### config.mk
export PLATFORM = asap7
export DESIGN_NAME = spi_slave_counter_rx
export DESIGN_NICKNAME = d
export VERILOG_FILES = /design/src/rtl/spi_slave_counter_rx.sv
export SDC_FILE = /design/constraint.sdc
export NUM_CORES = 1
export LEC_CHECK = 0
export ABC_AREA = 1
export BUFFER_PORTS_ARGS = -buffer_cell BUFx2_ASAP7_75t_R
export CORE_UTILIZATION = 50
export CORNER = WC
export CTS_CLUSTER_DIAMETER = 5
export DETAILED_ROUTE_END_ITERATION = 16
export GPL_TIMING_DRIVEN = 0
export PLACE_DENSITY = 0.78
export SLEW_MARGIN = 20
export SYNTH_ARGS = -nofsm -noshare
export SYNTH_HDL_FRONTEND = slang
export SYNTH_SLANG_ARGS = --single-unit
### constraint.sdc
# times in ps, capacitances in fF
create_clock -name clk -period 430 [get_ports clk]
set_input_delay 21.5 -clock clk [delete_from_list [all_inputs] [get_ports clk]]
set_output_delay 21.5 -clock clk [all_outputs]
set_load 1 [all_outputs]
### src/rtl/spi_slave_counter_rx.sv
// SPI mode-0 slave that reassembles 2-byte counter frames {2'b00,cnt[13:8]},{cnt[7:0]}.
// Byte alignment is recovered by an idle timeout because the master holds ss low.
module spi_slave_counter_rx #(
  parameter int TIMEOUT_CYCLES = 10000
) (
  input  logic        clk,
  input  logic        reset,
  input  logic        sclk,
  input  logic        mosi,
  input  logic        ss,
  output logic        miso,
  output logic [13:0] o_counter,
  output logic        o_valid,
  output logic        o_err,
  output logic [7:0]  o_frame_cnt
);

  localparam int TW = (TIMEOUT_CYCLES > 1) ? $clog2(TIMEOUT_CYCLES) : 1;

  typedef enum logic {RX_HIGH, RX_LOW} state_t;

  logic        sclk_q1, sclk_s_q, sclk_d_q;
  logic        mosi_q1, mosi_s_q;
  logic        ss_q1, ss_s_q;

  state_t      state_q, state_d;
  logic [2:0]  bit_cnt_q, bit_cnt_d;
  logic [7:0]  shift_q, shift_d;
  logic [7:0]  high_q, high_d;
  logic [TW-1:0] to_cnt_q, to_cnt_d;
  logic [13:0] counter_q, counter_d;
  logic [7:0]  frame_cnt_q, frame_cnt_d;
  logic        valid_q, valid_d;
  logic        err_q, err_d;

  logic        sclk_rise;
  logic [7:0]  byte_w;

  // ss resets high so nothing is accepted until the synchronized select is seen low
  always_ff @(posedge clk or posedge reset) begin
    if (reset) begin
      sclk_q1  <= 1'b0;
      sclk_s_q <= 1'b0;
      sclk_d_q <= 1'b0;
      mosi_q1  <= 1'b0;
      mosi_s_q <= 1'b0;
      ss_q1    <= 1'b1;
      ss_s_q   <= 1'b1;
    end else begin
      sclk_q1  <= sclk;
      sclk_s_q <= sclk_q1;
      sclk_d_q <= sclk_s_q;
      mosi_q1  <= mosi;
      mosi_s_q <= mosi_q1;
      ss_q1    <= ss;
      ss_s_q   <= ss_q1;
    end
  end

  assign sclk_rise = sclk_s_q & ~sclk_d_q;
  assign byte_w    = {shift_q[6:0], mosi_s_q};

  always_comb begin
    state_d     = state_q;
    bit_cnt_d   = bit_cnt_q;
    shift_d     = shift_q;
    high_d      = high_q;
    to_cnt_d    = to_cnt_q;
    counter_d   = counter_q;
    frame_cnt_d = frame_cnt_q;
    valid_d     = 1'b0;
    err_d       = 1'b0;

    if (ss_s_q) begin
      bit_cnt_d = 3'd0;
      state_d   = RX_HIGH;
      to_cnt_d  = '0;
    end else if (sclk_rise) begin
      // an edge always wins over a timeout landing in the same cycle
      shift_d  = byte_w;
      to_cnt_d = '0;
      if (bit_cnt_q == 3'd7) begin
        bit_cnt_d = 3'd0;
        case (state_q)
          RX_HIGH: begin
            high_d  = byte_w;
            state_d = RX_LOW;
          end
          default: begin
            if (high_q[7:6] == 2'b00) begin
              counter_d   = {high_q[5:0], byte_w};
              frame_cnt_d = frame_cnt_q + 8'd1;
              valid_d     = 1'b1;
            end else begin
              err_d = 1'b1;
            end
            state_d = RX_HIGH;
          end
        endcase
      end else begin
        bit_cnt_d = bit_cnt_q + 3'd1;
      end
    end else if (bit_cnt_q != 3'd0 || state_q == RX_LOW) begin
      if (to_cnt_q == TW'(TIMEOUT_CYCLES - 1)) begin
        bit_cnt_d = 3'd0;
        state_d   = RX_HIGH;
        to_cnt_d  = '0;
        err_d     = 1'b1;
      end else begin
        to_cnt_d = to_cnt_q + TW'(1);
      end
    end else begin
      to_cnt_d = '0;
    end
  end

  always_ff @(posedge clk or posedge reset) begin
    if (reset) begin
      state_q     <= RX_HIGH;
      bit_cnt_q   <= 3'd0;
      shift_q     <= 8'd0;
      high_q      <= 8'd0;
      to_cnt_q    <= '0;
      counter_q   <= 14'd0;
      frame_cnt_q <= 8'd0;
      valid_q     <= 1'b0;
      err_q       <= 1'b0;
    end else begin
      state_q     <= state_d;
      bit_cnt_q   <= bit_cnt_d;
      shift_q     <= shift_d;
      high_q      <= high_d;
      to_cnt_q    <= to_cnt_d;
      counter_q   <= counter_d;
      frame_cnt_q <= frame_cnt_d;
      valid_q     <= valid_d;
      err_q       <= err_d;
    end
  end

  assign miso        = 1'b0;
  assign o_counter   = counter_q;
  assign o_valid     = valid_q;
  assign o_err       = err_q;
  assign o_frame_cnt = frame_cnt_q;

endmodule

# Yosys cells after proc, flatten, opt, wreduce, memory -nomap -nowiden
# Cells that the tools add are included.
# totals
output_inout_bits	25
wordCells	63
ff_bits	64
# op_classes
bitwise_logic	4
add_sub_neg	3
n_mux	27
n_reduce_logical	10
n_eq_ne	3
# op_table
cell	n
two-way mux 14 bit	4
two-way mux 1 bit	18
two-way mux 3 bit	5
adder 14 x 1 -> 14 bit, second input constant	1
== test 14 bit, second input constant	1
nonzero test 3 bit	3
adder 8 x 1 -> 8 bit, second input constant	1
AND reduction 5 bit	1
AND reduction 2 bit	2
AND reduction 4 bit	1
adder 3 x 1 -> 3 bit, second input constant	1
== test 3 bit, second input constant	1
inequality test 3 x 2 -> 1 bit, second input constant	1
inverter 1 bit	3
AND reduction 3 bit	1
logical NOT 2 bit	1
AND 1 bit	1
logical OR 1 bit	1

# Depth between registers and ports, before layout
# Gate-level depths: netlist of the first run.
# logic_depth
depth_word	6
ltp_mapped	8
ltp_nobuf	7

# Least setup slack after synthesis of the first run
# OpenSTA, ideal clock, no wires.
# synth_path
kind	register -> register
start	reg bit_cnt_q[0]
end	reg counter_q[2] (netlist: o_counter[2])
arrival_ps	343.6
path_stages_with_launch	8
required_ps	390.9
path_slack_ps	47.2
synth_period_minus_slack_ps	382.8
path_cell_list	DFFASRHQNx1 > NOR2x1 > AND2x2 > AND3x4 > NAND2x2 > BUFx12f > NAND2x2 > OAI21x1
# synth_via
elab_chain_len	2
# synth_rtl
element	line	source
from (decl)	27	logic [2:0] bit_cnt_q, bit_cnt_d;
from (signal assigned)	130	bit_cnt_q <= bit_cnt_d;
== test 3 bit	82	if (bit_cnt_q == 3'd7) begin
AND reduction 5 bit (no source line)	n/a	
to (signal assigned)	134	counter_q <= counter_d;
to (decl)	31	logic [13:0] counter_q, counter_d;
# Every way passes these cells.
# A chain may end at the register's enable or synchronous reset.

# Worst setup path in the final report of the first run
# layout_path
start	reg bit_cnt_q[0]
end	reg counter_q[5] (netlist: o_counter[5])
# Same word-level chain as after synthesis.

==> results.py, run 1 <==
metrics = {
    "critical_path": {
        "rrSetupSlack_ps": 19,
        "cp-start-kind": "flip-flop",
        "crit_arrival_ps": 475,
        "slowest_stage": "DFFASRHQNx1",
        "crit_type": "reg2reg",
        "worstSetupEndpointType": "flip-flop",
        "path_cells": "NOR2x1, AND2x2, AND3x4, NAND2x2, BUFx12f, NAND2x2, OAI21x1",
        "worst_path_largest_cell_delay_ps": 118,
        "cp_max_fo": 10,
        "cp.required_ps": 494,
        "cp_common_cell": "NAND2x2",
    },
    "power": {
        "intPower_mw": 0.1386,
        "p_sw_share_pct": 33.66,
        "p_leak_nw": 621.6,
        "ir_worst_vdd_mv": 1.380,
        "powerDensity_nw_per_um2": 3700,
        "power_frac_comb_pct": 10.6,
        "clock_power_share_pct": 45.6,
        "seq_power_share_pct": 43.8,
        "power_switching_mw": 0.07066,
    },
    "clock_tree": {
        "htree_levels": 3,
        "cts-resized-gates": 0,
        "cts_sinks": 64,
        "cts_buffer_depth": 2,
        "cts_tree": "done",
        "clk_latency_ps": 96,
        "clkTransAtPathRegs_ps": 55,
        "cts_buffers": 9,
        "cts_root_buffer": "BUFx2",
    },
    "placed_design": {
        "dp_hpwl_um": 487.5,
        "place_congestion": 0.5355,
        "dp.cells": 457,
        "dpl_worst_slack_ps": 24.47,
        "place_area_um2": 53.83,
        "portBuffers": 28,
    },
    "sta": {
        "tns_ps": 0,
        "max_freq_ghz": 2.431,
        "finalClockSkew_ps": 9.396,
        "finalHoldViolCount": 0,
        "fin_ws_ps": 18.71,
        "relSlewSlack_pct": 70.03,
        "setup-violations-final": 0,
        "maxSlewViolCount": 0,
        "layout_min_cycle_time_ps": 411.3,
        "fin_hold_ws_ps": 21.14,
        "rsz0062_at_grt": "no",
        "worst_pin_slew_ps": 95.91,
        "fin_crit_sh_pct": 95.65,
    },
    "die": {
        "die_h_um": 11.63,
        "die_w_um": 11.63,
        "rows": 35,
        "die_area_um2": 135.2,
        "io_pins": 30,
        "coreArea_um2": 90.32,
        "start_util_pct": 51.33,
    },
    "routing": {
        "drt_iter0_markers": 42,
        "drtPass1Iterations": 4,
        "drc": 0,
        "vias": 2740,
        "drt-total-wl_um": 654,
        "post_drt_wl_per_cell_um": 1.335,
        "ant_nets": 0,
        "viasPerCell": 5.592,
    },
    "layout": {
        "mostFrequentLayoutCells": "64 x DFFASRHQNx1, 64 x TIEHIx1, 55 x BUFx2, 47 x INVx1, 30 x NOR2x1",
        "drive_gt1_share_pct": 29.05,
        "antennaDiodeCount": 0,
        "final_cell_area_um2": 56.73,
        "finish.net_count": 420,
        "fin_cells": 490,
        "synthToLayoutAreaGrowth_pct": 22.36,
        "final.fill_count": 473,
    },
    "synthesis": {
        "yosysUniqueCellTypes": 27,
        "postSynthAreaPerCell_um2": 0.1577,
        "synth-seq-cells": 64,
        "syn_inst": 294,
        "synth_area_um2": 46.36,
        "ys.warnings.count": 1,
        "yosysSeqAreaShare_pct": 52.33,
    },
    "global_route": {
        "grt_overflow": 0,
        "grt_max_degree": 32,
        "grt_pass1_vias": 2700,
        "grt_pass1_wl_um": 1182,
        "grt_util_all_layers_pct": 6.652,
    },
    "worst_hold_path": {
        "worstHoldPathType": "in2reg",
    },
    "run": {
        "cap_viol_max_count": 0,
    },
    "status": {
        "status": "completed",
    },
}
## cell families after synthesis
group           Yosys count  synth area share, %
compound gates           49                11.35
buf+inv                  63                8.679
simple gates            105                23.65
xor+xnor                 11                3.805
flops                    64                52.33
other cells               2               0.1887
## metrics by stage
| stage | power, mW | utilization [%] |
|---|---|---|
| 4_1_cts | 0.2114 | 62.63 |
| 3_3_place_gp | 0.1133 | 58.90 |
| 6_report | 0.2099 | 62.81 |
| 2_1_floorplan | 0.1108 | - |
| 5_1_grt | 0.2190 | 62.81 |
| 3_5_place_dp | 0.1148 | 59.60 |
## flip-flops by register name (all words and copies together), names as in the netlist, 3 cells and up
register and flops:
o_counter 14, shift_q 7, high_q 8, bit_cnt_q 3, o_frame_cnt 8, to_cnt_q 14
## metal layers
metal | wire, µm | share of wire [%] | vias up | global-route usage, %
M1 | - | - | 1069 | -
M2 | 260 | 40 | 1537 | 14.74
M7 | 0 | 0 | - | 0
M3 | 321 | 49 | 105 | 13.00
M4 | 43 | 6.6 | 29 | 1.833
M5 | 29 | 4.4 | 0 | 3.275
M6 | 0 | 0 | 0 | 0
## Yosys cell counts, drive strengths merged
cell type  instances  area share, %
NOR3               2           0.69
AND2               8            1.5
INV               53            5.2
OR2                2           0.38
BUF               10            3.5
OAI22              1           0.31
AND3              12            2.8
NOR2              30            5.7
TIEHI              1          0.094
DFFASRHQN         64             52
OA21               1           0.22
AO21              16            3.0
AOI21              3           0.75
OR3                4           0.75
XOR2               9            3.1
NAND2             43             11
XNOR2              2           0.69
TIELO              1          0.094
OAI21             28            7.0
NAND3              4            1.4
## worst max-delay path, delay by kind of cell (launching register included)
kind	cells	cell delay, ps
flip-flops	1	118
AO/OA/AOI/OAI	1	12
buffers and inverters	1	53
AND/OR/NAND/NOR	5	193
## path summary, 6_finish.rpt
| kind | startpoint | to | cells past startpoint |
|---|---|---|---|
| worst min-delay path | mosi | mosi_q1 | 5 |
| worst max-delay path | bit_cnt_q[0] | o_counter[5] | 7 |
| worst max register to register | bit_cnt_q[0] | o_counter[5] | 7 |
| max in group asynchronous | reset | ss_q1 | 6 |
| worst min register to register | sclk_q1 | sclk_s_q | 1 |
| min in group asynchronous | reset | o_frame_cnt[4] | 6 |
## power by group through the flow
stage | Clock [mW] | Sequential, mW | Combinational [mW]
global route | 0.103 | 0.0924 | 0.0238
global placement | 0 | 0.0948 | 0.0184
detailed placement | 0 | 0.0948 | 0.0200
CTS | 0.0974 | 0.0920 | 0.0220
floorplan | 0 | 0.0942 | 0.0166
finish | 0.0957 | 0.0920 | 0.0222
## layout make-up
cell class | instances | area, µm² | share of cell area (%)
Clock inverter | 4 | 0.4082 | 0.7196
Timing Repair Buffer | 47 | 3.878 | 6.836
Inverter | 53 | 2.464 | 4.343
Tap cell | 70 | 2.041 | 3.598
Multi-Input combinational cell | 165 | 17.99 | 31.71
Buffer | 10 | 1.604 | 2.827
Clock buffer | 12 | 1.239 | 2.185
Tie cell | 65 | 2.843 | 5.012
Sequential cell | 64 | 24.26 | 42.77
## repair_timing
action | CTS | global route
hold endpoints to repair | 67 | 18
setup endpoints to repair | 0 | 3
hold buffers | 15 | 1
setup buffers | 0 | 1
Power figures use the tool's default switching activity.
==> run 2: changes to the inputs <==
--- a/config.mk
+++ b/config.mk
@@ -13,6 +13,7 @@
 export DETAILED_ROUTE_END_ITERATION = 16
 export GPL_TIMING_DRIVEN = 0
 export PLACE_DENSITY = 0.78
+export RECOVER_POWER = 100
 export SLEW_MARGIN = 20
 export SYNTH_ARGS = -nofsm -noshare
 export SYNTH_HDL_FRONTEND = slang
==> results.py, run 2 (synthesis gave the netlist of run 1 again) <==
metrics = {
    "die": {
        "io_pins": 30,
        "die_area_um2": 135.2,
        "coreArea_um2": 90.32,
        "rows": 35,
        "start_util_pct": 51.33,
        "die_h_um": 11.63,
        "die_w_um": 11.63,
    },
    "critical_path": {
        "reg2reg_depth": 7,
        "reg2reg_from": "sclk_s_q",
        "cp-start-kind": "flip-flop",
        "r2r-end": "o_counter[7]",
        "rrSetupSlack_ps": 21,
        "crit_type": "reg2reg",
        "worstSetupEndpointType": "flip-flop",
        "crit_arrival_ps": 472,
        "cp_max_fo": 10,
        "cp.required_ps": 493,
    },
    "worst_hold_path": {
        "min_path_cells": 5,
        "min_to": "mosi_q1",
        "min_from": "mosi",
        "worstHoldPathType": "in2reg",
    },
    "clock_tree": {
        "cts_buffer_depth": 2,
        "cts_tree": "done",
        "cts_sinks": 64,
        "clkTransAtPathRegs_ps": 55,
        "htree_levels": 3,
        "cts_buffers": 9,
        "clk_latency_ps": 96,
        "cts_root_buffer": "BUFx2",
    },
    "power": {
        "intPower_mw": 0.1376,
        "ir_worst_vdd_mv": 1.380,
        "p_sw_share_pct": 33.81,
        "p_leak_nw": 599.5,
        "power_mw": 0.2087,
        "clock_power_share_pct": 45.9,
        "powerDensity_nw_per_um2": 3732,
        "power_frac_comb_pct": 10.0,
        "seq_power_share_pct": 44.1,
        "power_switching_mw": 0.07056,
    },
    "layout": {
        "final_cell_area_um2": 55.93,
        "finish.net_count": 420,
        "multiInputGateArea_um2": 17.82,
        "seq_area_um2": 24.26,
        "drive_gt1_share_pct": 27.38,
        "mostFrequentLayoutCells": "64 x DFFASRHQNx1, 64 x TIEHIx1, 57 x BUFx2, 52 x INVx1, 30 x NOR2x1",
        "antennaDiodeCount": 0,
        "synthToLayoutAreaGrowth_pct": 20.63,
        "final.fill_count": 485,
    },
    "sta": {
        "rsz0062_at_grt": "no",
        "relSlewSlack_pct": 35.60,
        "tns_ps": 0,
        "max_freq_ghz": 2.444,
        "finalHoldViolCount": 0,
        "worst_pin_slew_ps": 206.1,
        "fin_ws_ps": 20.84,
        "layout_min_cycle_time_ps": 409.2,
        "finalClockSkew_ps": 9.384,
        "setup-violations-final": 0,
        "maxSlewViolCount": 0,
        "fin_crit_sh_pct": 95.15,
    },
    "routing": {
        "ant_nets": 0,
        "drt_iter0_markers": 42,
        "post_drt_wl_per_cell_um": 1.333,
        "m3_length_um": 321,
        "drt-total-wl_um": 653,
        "drtPass1Iterations": 4,
        "viasPerCell": 5.557,
        "wl_m4_um": 42,
        "m2_length_um": 260,
        "vias": 2723,
        "drc": 0,
    },
    "global_route": {
        "grt_util_all_layers_pct": 6.652,
        "grt_pass1_vias": 2700,
        "grt_max_degree": 32,
        "grt_overflow": 0,
        "grt_pass1_wl_um": 1182,
    },
    "placed_design": {
        "dpl_worst_slack_ps": 24.47,
        "portBuffers": 28,
        "place_congestion": 0.5355,
        "dp_hpwl_um": 487.5,
        "place_area_um2": 53.83,
    },
    "status": {
        "status": "completed",
    },
    "run": {
        "cap_viol_max_count": 0,
    },
}
==> run 2: per-layer routing <==
layer / part of all wire, % / global-route usage, %
M5: 4.6 / 3.275
M6: 0 / 0
M3: 49 / 13.00
M2: 40 / 14.74
M7: 0 / 0
M4: 6.4 / 1.833
==> run 2: area by class of cell <==
class | count | share of cell area [%]
buffer | 10 | 2.711
clock buffer | 12 | 2.216
clock inverter | 4 | 0.7299
inverter | 53 | 4.223
multi-input combinational | 165 | 31.86
sequential | 64 | 43.38
tap | 70 | 3.650
tie | 65 | 5.083
timing repair buffer | 47 | 6.152
==> run 2: stage by stage <==
stage	hold WS [ps]	utilization, %	cells
2_1_floorplan	2.643	-	357
3_3_place_gp	28.31	58.90	455
3_5_place_dp	28.40	59.60	457
4_1_cts	1.294	62.63	488
5_1_grt	10.20	61.92	490
6_report	21.14	61.92	490
==> run 2: worst max path at each step <==
stage | from | to | slack (ps) | cells after the start
floorplan | reset | ss_q1 | 14 | 1
global placement | reset | ss_q1 | -116 | 2
detailed placement | bit_cnt_q[0] | o_counter[2] | 24 | 7
CTS | bit_cnt_q[0] | o_counter[7] | 15 | 7
global route | to_cnt_q[0] | to_cnt_q[9] | 2 | 6
finish | sclk_s_q | o_counter[7] | 21 | 7
==> run 2: power groups by stage <==
stage / clock (mW) / combinational (mW) / sequential [mW]
after floorplan: 0 / 0.0166 / 0.0942
after global placement: 0 / 0.0184 / 0.0948
after detailed placement: 0 / 0.0200 / 0.0948
after CTS: 0.0974 / 0.0220 / 0.0920
after global routing: 0.103 / 0.0224 / 0.0924
final: 0.0959 / 0.0209 / 0.0920
==> run 2: critical path, stage by stage (launching register included) <==
cell and delay [ps]:
DFFASRHQNx1 119, INVx4 18, AND3x1 48, BUFx12f 35, AND3x4 40, NAND2x2 33, BUFx3 59, OAI21x1 23
==> run 2: repair_timing <==
| action | in CTS | in global routing |
|---|---|---|
| setup endpoints to repair | 0 | 3 |
| endpoints found under the hold margin | 67 | 18 |
| gates resized for setup | 0 | 0 |
| setup buffers | 0 | 1 |
| hold buffers | 15 | 1 |
==> run 3: changes to the inputs <==
--- a/config.mk
+++ b/config.mk
@@ -6,12 +6,11 @@
 export NUM_CORES = 1
 export LEC_CHECK = 0
 export ABC_AREA = 1
-export BUFFER_PORTS_ARGS = -buffer_cell BUFx2_ASAP7_75t_R
+export BUFFER_PORTS_ARGS = -buffer_cell BUFx4_ASAP7_75t_R
 export CORE_UTILIZATION = 50
 export CORNER = WC
 export CTS_CLUSTER_DIAMETER = 5
 export DETAILED_ROUTE_END_ITERATION = 16
-export GPL_TIMING_DRIVEN = 0
 export PLACE_DENSITY = 0.78
 export RECOVER_POWER = 100
 export SLEW_MARGIN = 20
==> results.py, run 3 (synthesis gave the netlist of run 1 again) <==
metrics = {
    "status": {
        "status": "complete, but fails checks",
        "violations": "slew limit",
    },
    "sta": {
        "fin_ws_ps": 25.77,
        "layout_min_cycle_time_ps": 404.2,
        "rsz0062_at_grt": "no",
        "worst_pin_slew_ps": 392.6,
        "maxSlewViolCount": 31,
        "finalClockSkew_ps": 11.46,
        "setup-violations-final": 0,
        "fin_hold_ws_ps": 27.88,
        "relSlewSlack_pct": -22.70,
        "fin_crit_sh_pct": 94.01,
        "tns_ps": 0,
        "max_freq_ghz": 2.474,
        "finalHoldViolCount": 0,
    },
    "power": {
        "powerDensity_nw_per_um2": 3646,
        "p_leak_nw": 589.7,
        "ir_worst_vdd_mv": 1.319,
    },
    "worst_hold_path": {
        "worstHoldPathType": "in2reg",
    },
    "placed_design": {
        "dp_hpwl_um": 456.7,
        "dpl_worst_slack_ps": 33.84,
        "place_congestion": 0.5413,
        "portBuffers": 28,
        "dp.cells": 454,
    },
    "routing": {
        "drtPass1Iterations": 3,
        "m3_length_um": 304,
        "wl_m4_um": 39,
        "viasPerCell": 5.465,
        "vias": 2645,
        "drt_iter0_markers": 51,
        "post_drt_wl_per_cell_um": 1.285,
        "m2_length_um": 257,
        "drt-total-wl_um": 622,
        "drc": 0,
        "ant_nets": 0,
    },
    "clock_tree": {
        "postCtsHoldBufs": 12,
        "htree_levels": 3,
        "cts_buffer_depth": 2,
        "cts_tree": "done",
        "postCtsSetupRepairBufs": 0,
        "cts-resized-gates": 0,
        "cts_root_buffer": "BUFx2",
        "cts_buffers": 9,
        "cts_sinks": 64,
        "clkTransAtPathRegs_ps": 62,
        "clk_latency_ps": 99,
    },
    "die": {
        "coreArea_um2": 90.32,
        "die_h_um": 11.63,
        "io_pins": 30,
        "die_area_um2": 135.2,
        "rows": 35,
        "die_w_um": 11.63,
        "start_util_pct": 51.33,
    },
    "global_route": {
        "grt_util_all_layers_pct": 6.040,
        "grt_max_degree": 36,
        "grt_pass1_vias": 2536,
        "grt_pass1_wl_um": 1085,
        "grt_overflow": 0,
    },
    "critical_path": {
        "cp_max_fo": 13,
        "worst_path_largest_cell_delay_ps": 125,
        "crit_type": "reg2reg",
        "critPathBufInv": 2,
        "path_cells": "AND2x2, NAND3x1, NAND2x1, AOI21x1, BUFx2, INVx1, NOR2x1",
        "slowest_stage": "DFFASRHQNx1",
        "cp-start-kind": "flip-flop",
        "path_delay_family": "simple AND/OR/NAND/NOR gates",
        "crit_arrival_ps": 475,
        "cp.required_ps": 500,
        "worstSetupEndpointType": "flip-flop",
    },
    "layout": {
        "final.fill_count": 501,
        "fin_cells": 484,
        "mostFrequentLayoutCells": "64 x DFFASRHQNx1, 64 x TIEHIx1, 52 x INVx1, 39 x NAND2x1, 30 x NOR2x1",
        "antennaDiodeCount": 0,
        "drive_gt1_share_pct": 22.95,
        "finish.net_count": 414,
        "synthToLayoutAreaGrowth_pct": 18.24,
        "final_util_pct": 60.69,
    },
    "run": {
        "cap_viol_max_count": 0,
    },
}
run 3: cell types whose count changed in the layout (fill, tap and decap cells not counted), moves of 2 or more:
cell     before  now
BUFx4         0   28
BUFx2        57   29
INVx4         2    4
NAND2x2      18    4
NAND2x1      25   39
INVx5         2    0
BUFx12f       3    0
run 3: area by class of cell:
class                      count  area (µm²)  share of cell area, %
clock buffer                  10      0.8602                  1.569
clock inverter                 6      0.8165                  1.489
inverter                      53       2.362                  4.309
multi-input combinational    165       17.00                  31.01
sequential                    64       24.26                  44.26
tap                           70       2.041                  3.723
tie                           65       2.843                  5.186
timing repair buffer          51       4.636                  8.457
run 3: per-stage QoR:
stage | total power [mW] | area, µm²
after floorplan | 0.1108 | 49.12
after detailed placement | 0.1138 | 53.42
final | 0.1999 | 54.82
after global placement | 0.1135 | 53.42
after CTS | 0.2014 | 55.97
after global routing | 0.2079 | 54.82
run 3: per-layer routing:
layer,track usage [%],part of all wire (%),vias to the layer above
M7,0,0,-
M6,0,0,0
M5,2.571,3.2,0
M4,2.040,6.3,26
M3,11.44,49,82
M2,13.86,41,1480
M1,-,-,1057
run 3: final timing paths:
path	from	end	slack, ps	depth (start not counted)
worst max-delay path	bit_cnt_q[0]	to_cnt_q[5]	26	7
worst min-delay path	mosi	mosi_q1	28	5
worst max register to register	bit_cnt_q[0]	to_cnt_q[5]	26	7
worst min register to register	ss_q1	ss_s_q	67	1
max in group asynchronous	reset	high_q[4]	84	5
min in group asynchronous	reset	to_cnt_q[10]	80	4
run 3: worst min-delay path, cell delays in order:
cell	delay, ps
BUFx2	23
BUFx2	26
BUFx2	26
BUFx4	37
BUFx2	28
run 3: report_power, final:
part	switching, mW	total, mW	internal [mW]
registers	0.00487	0.0919	0.0869
logic	0.0122	0.0202	0.00753
clock network	0.0563	0.0878	0.0315
total	0.0733	0.200	0.126
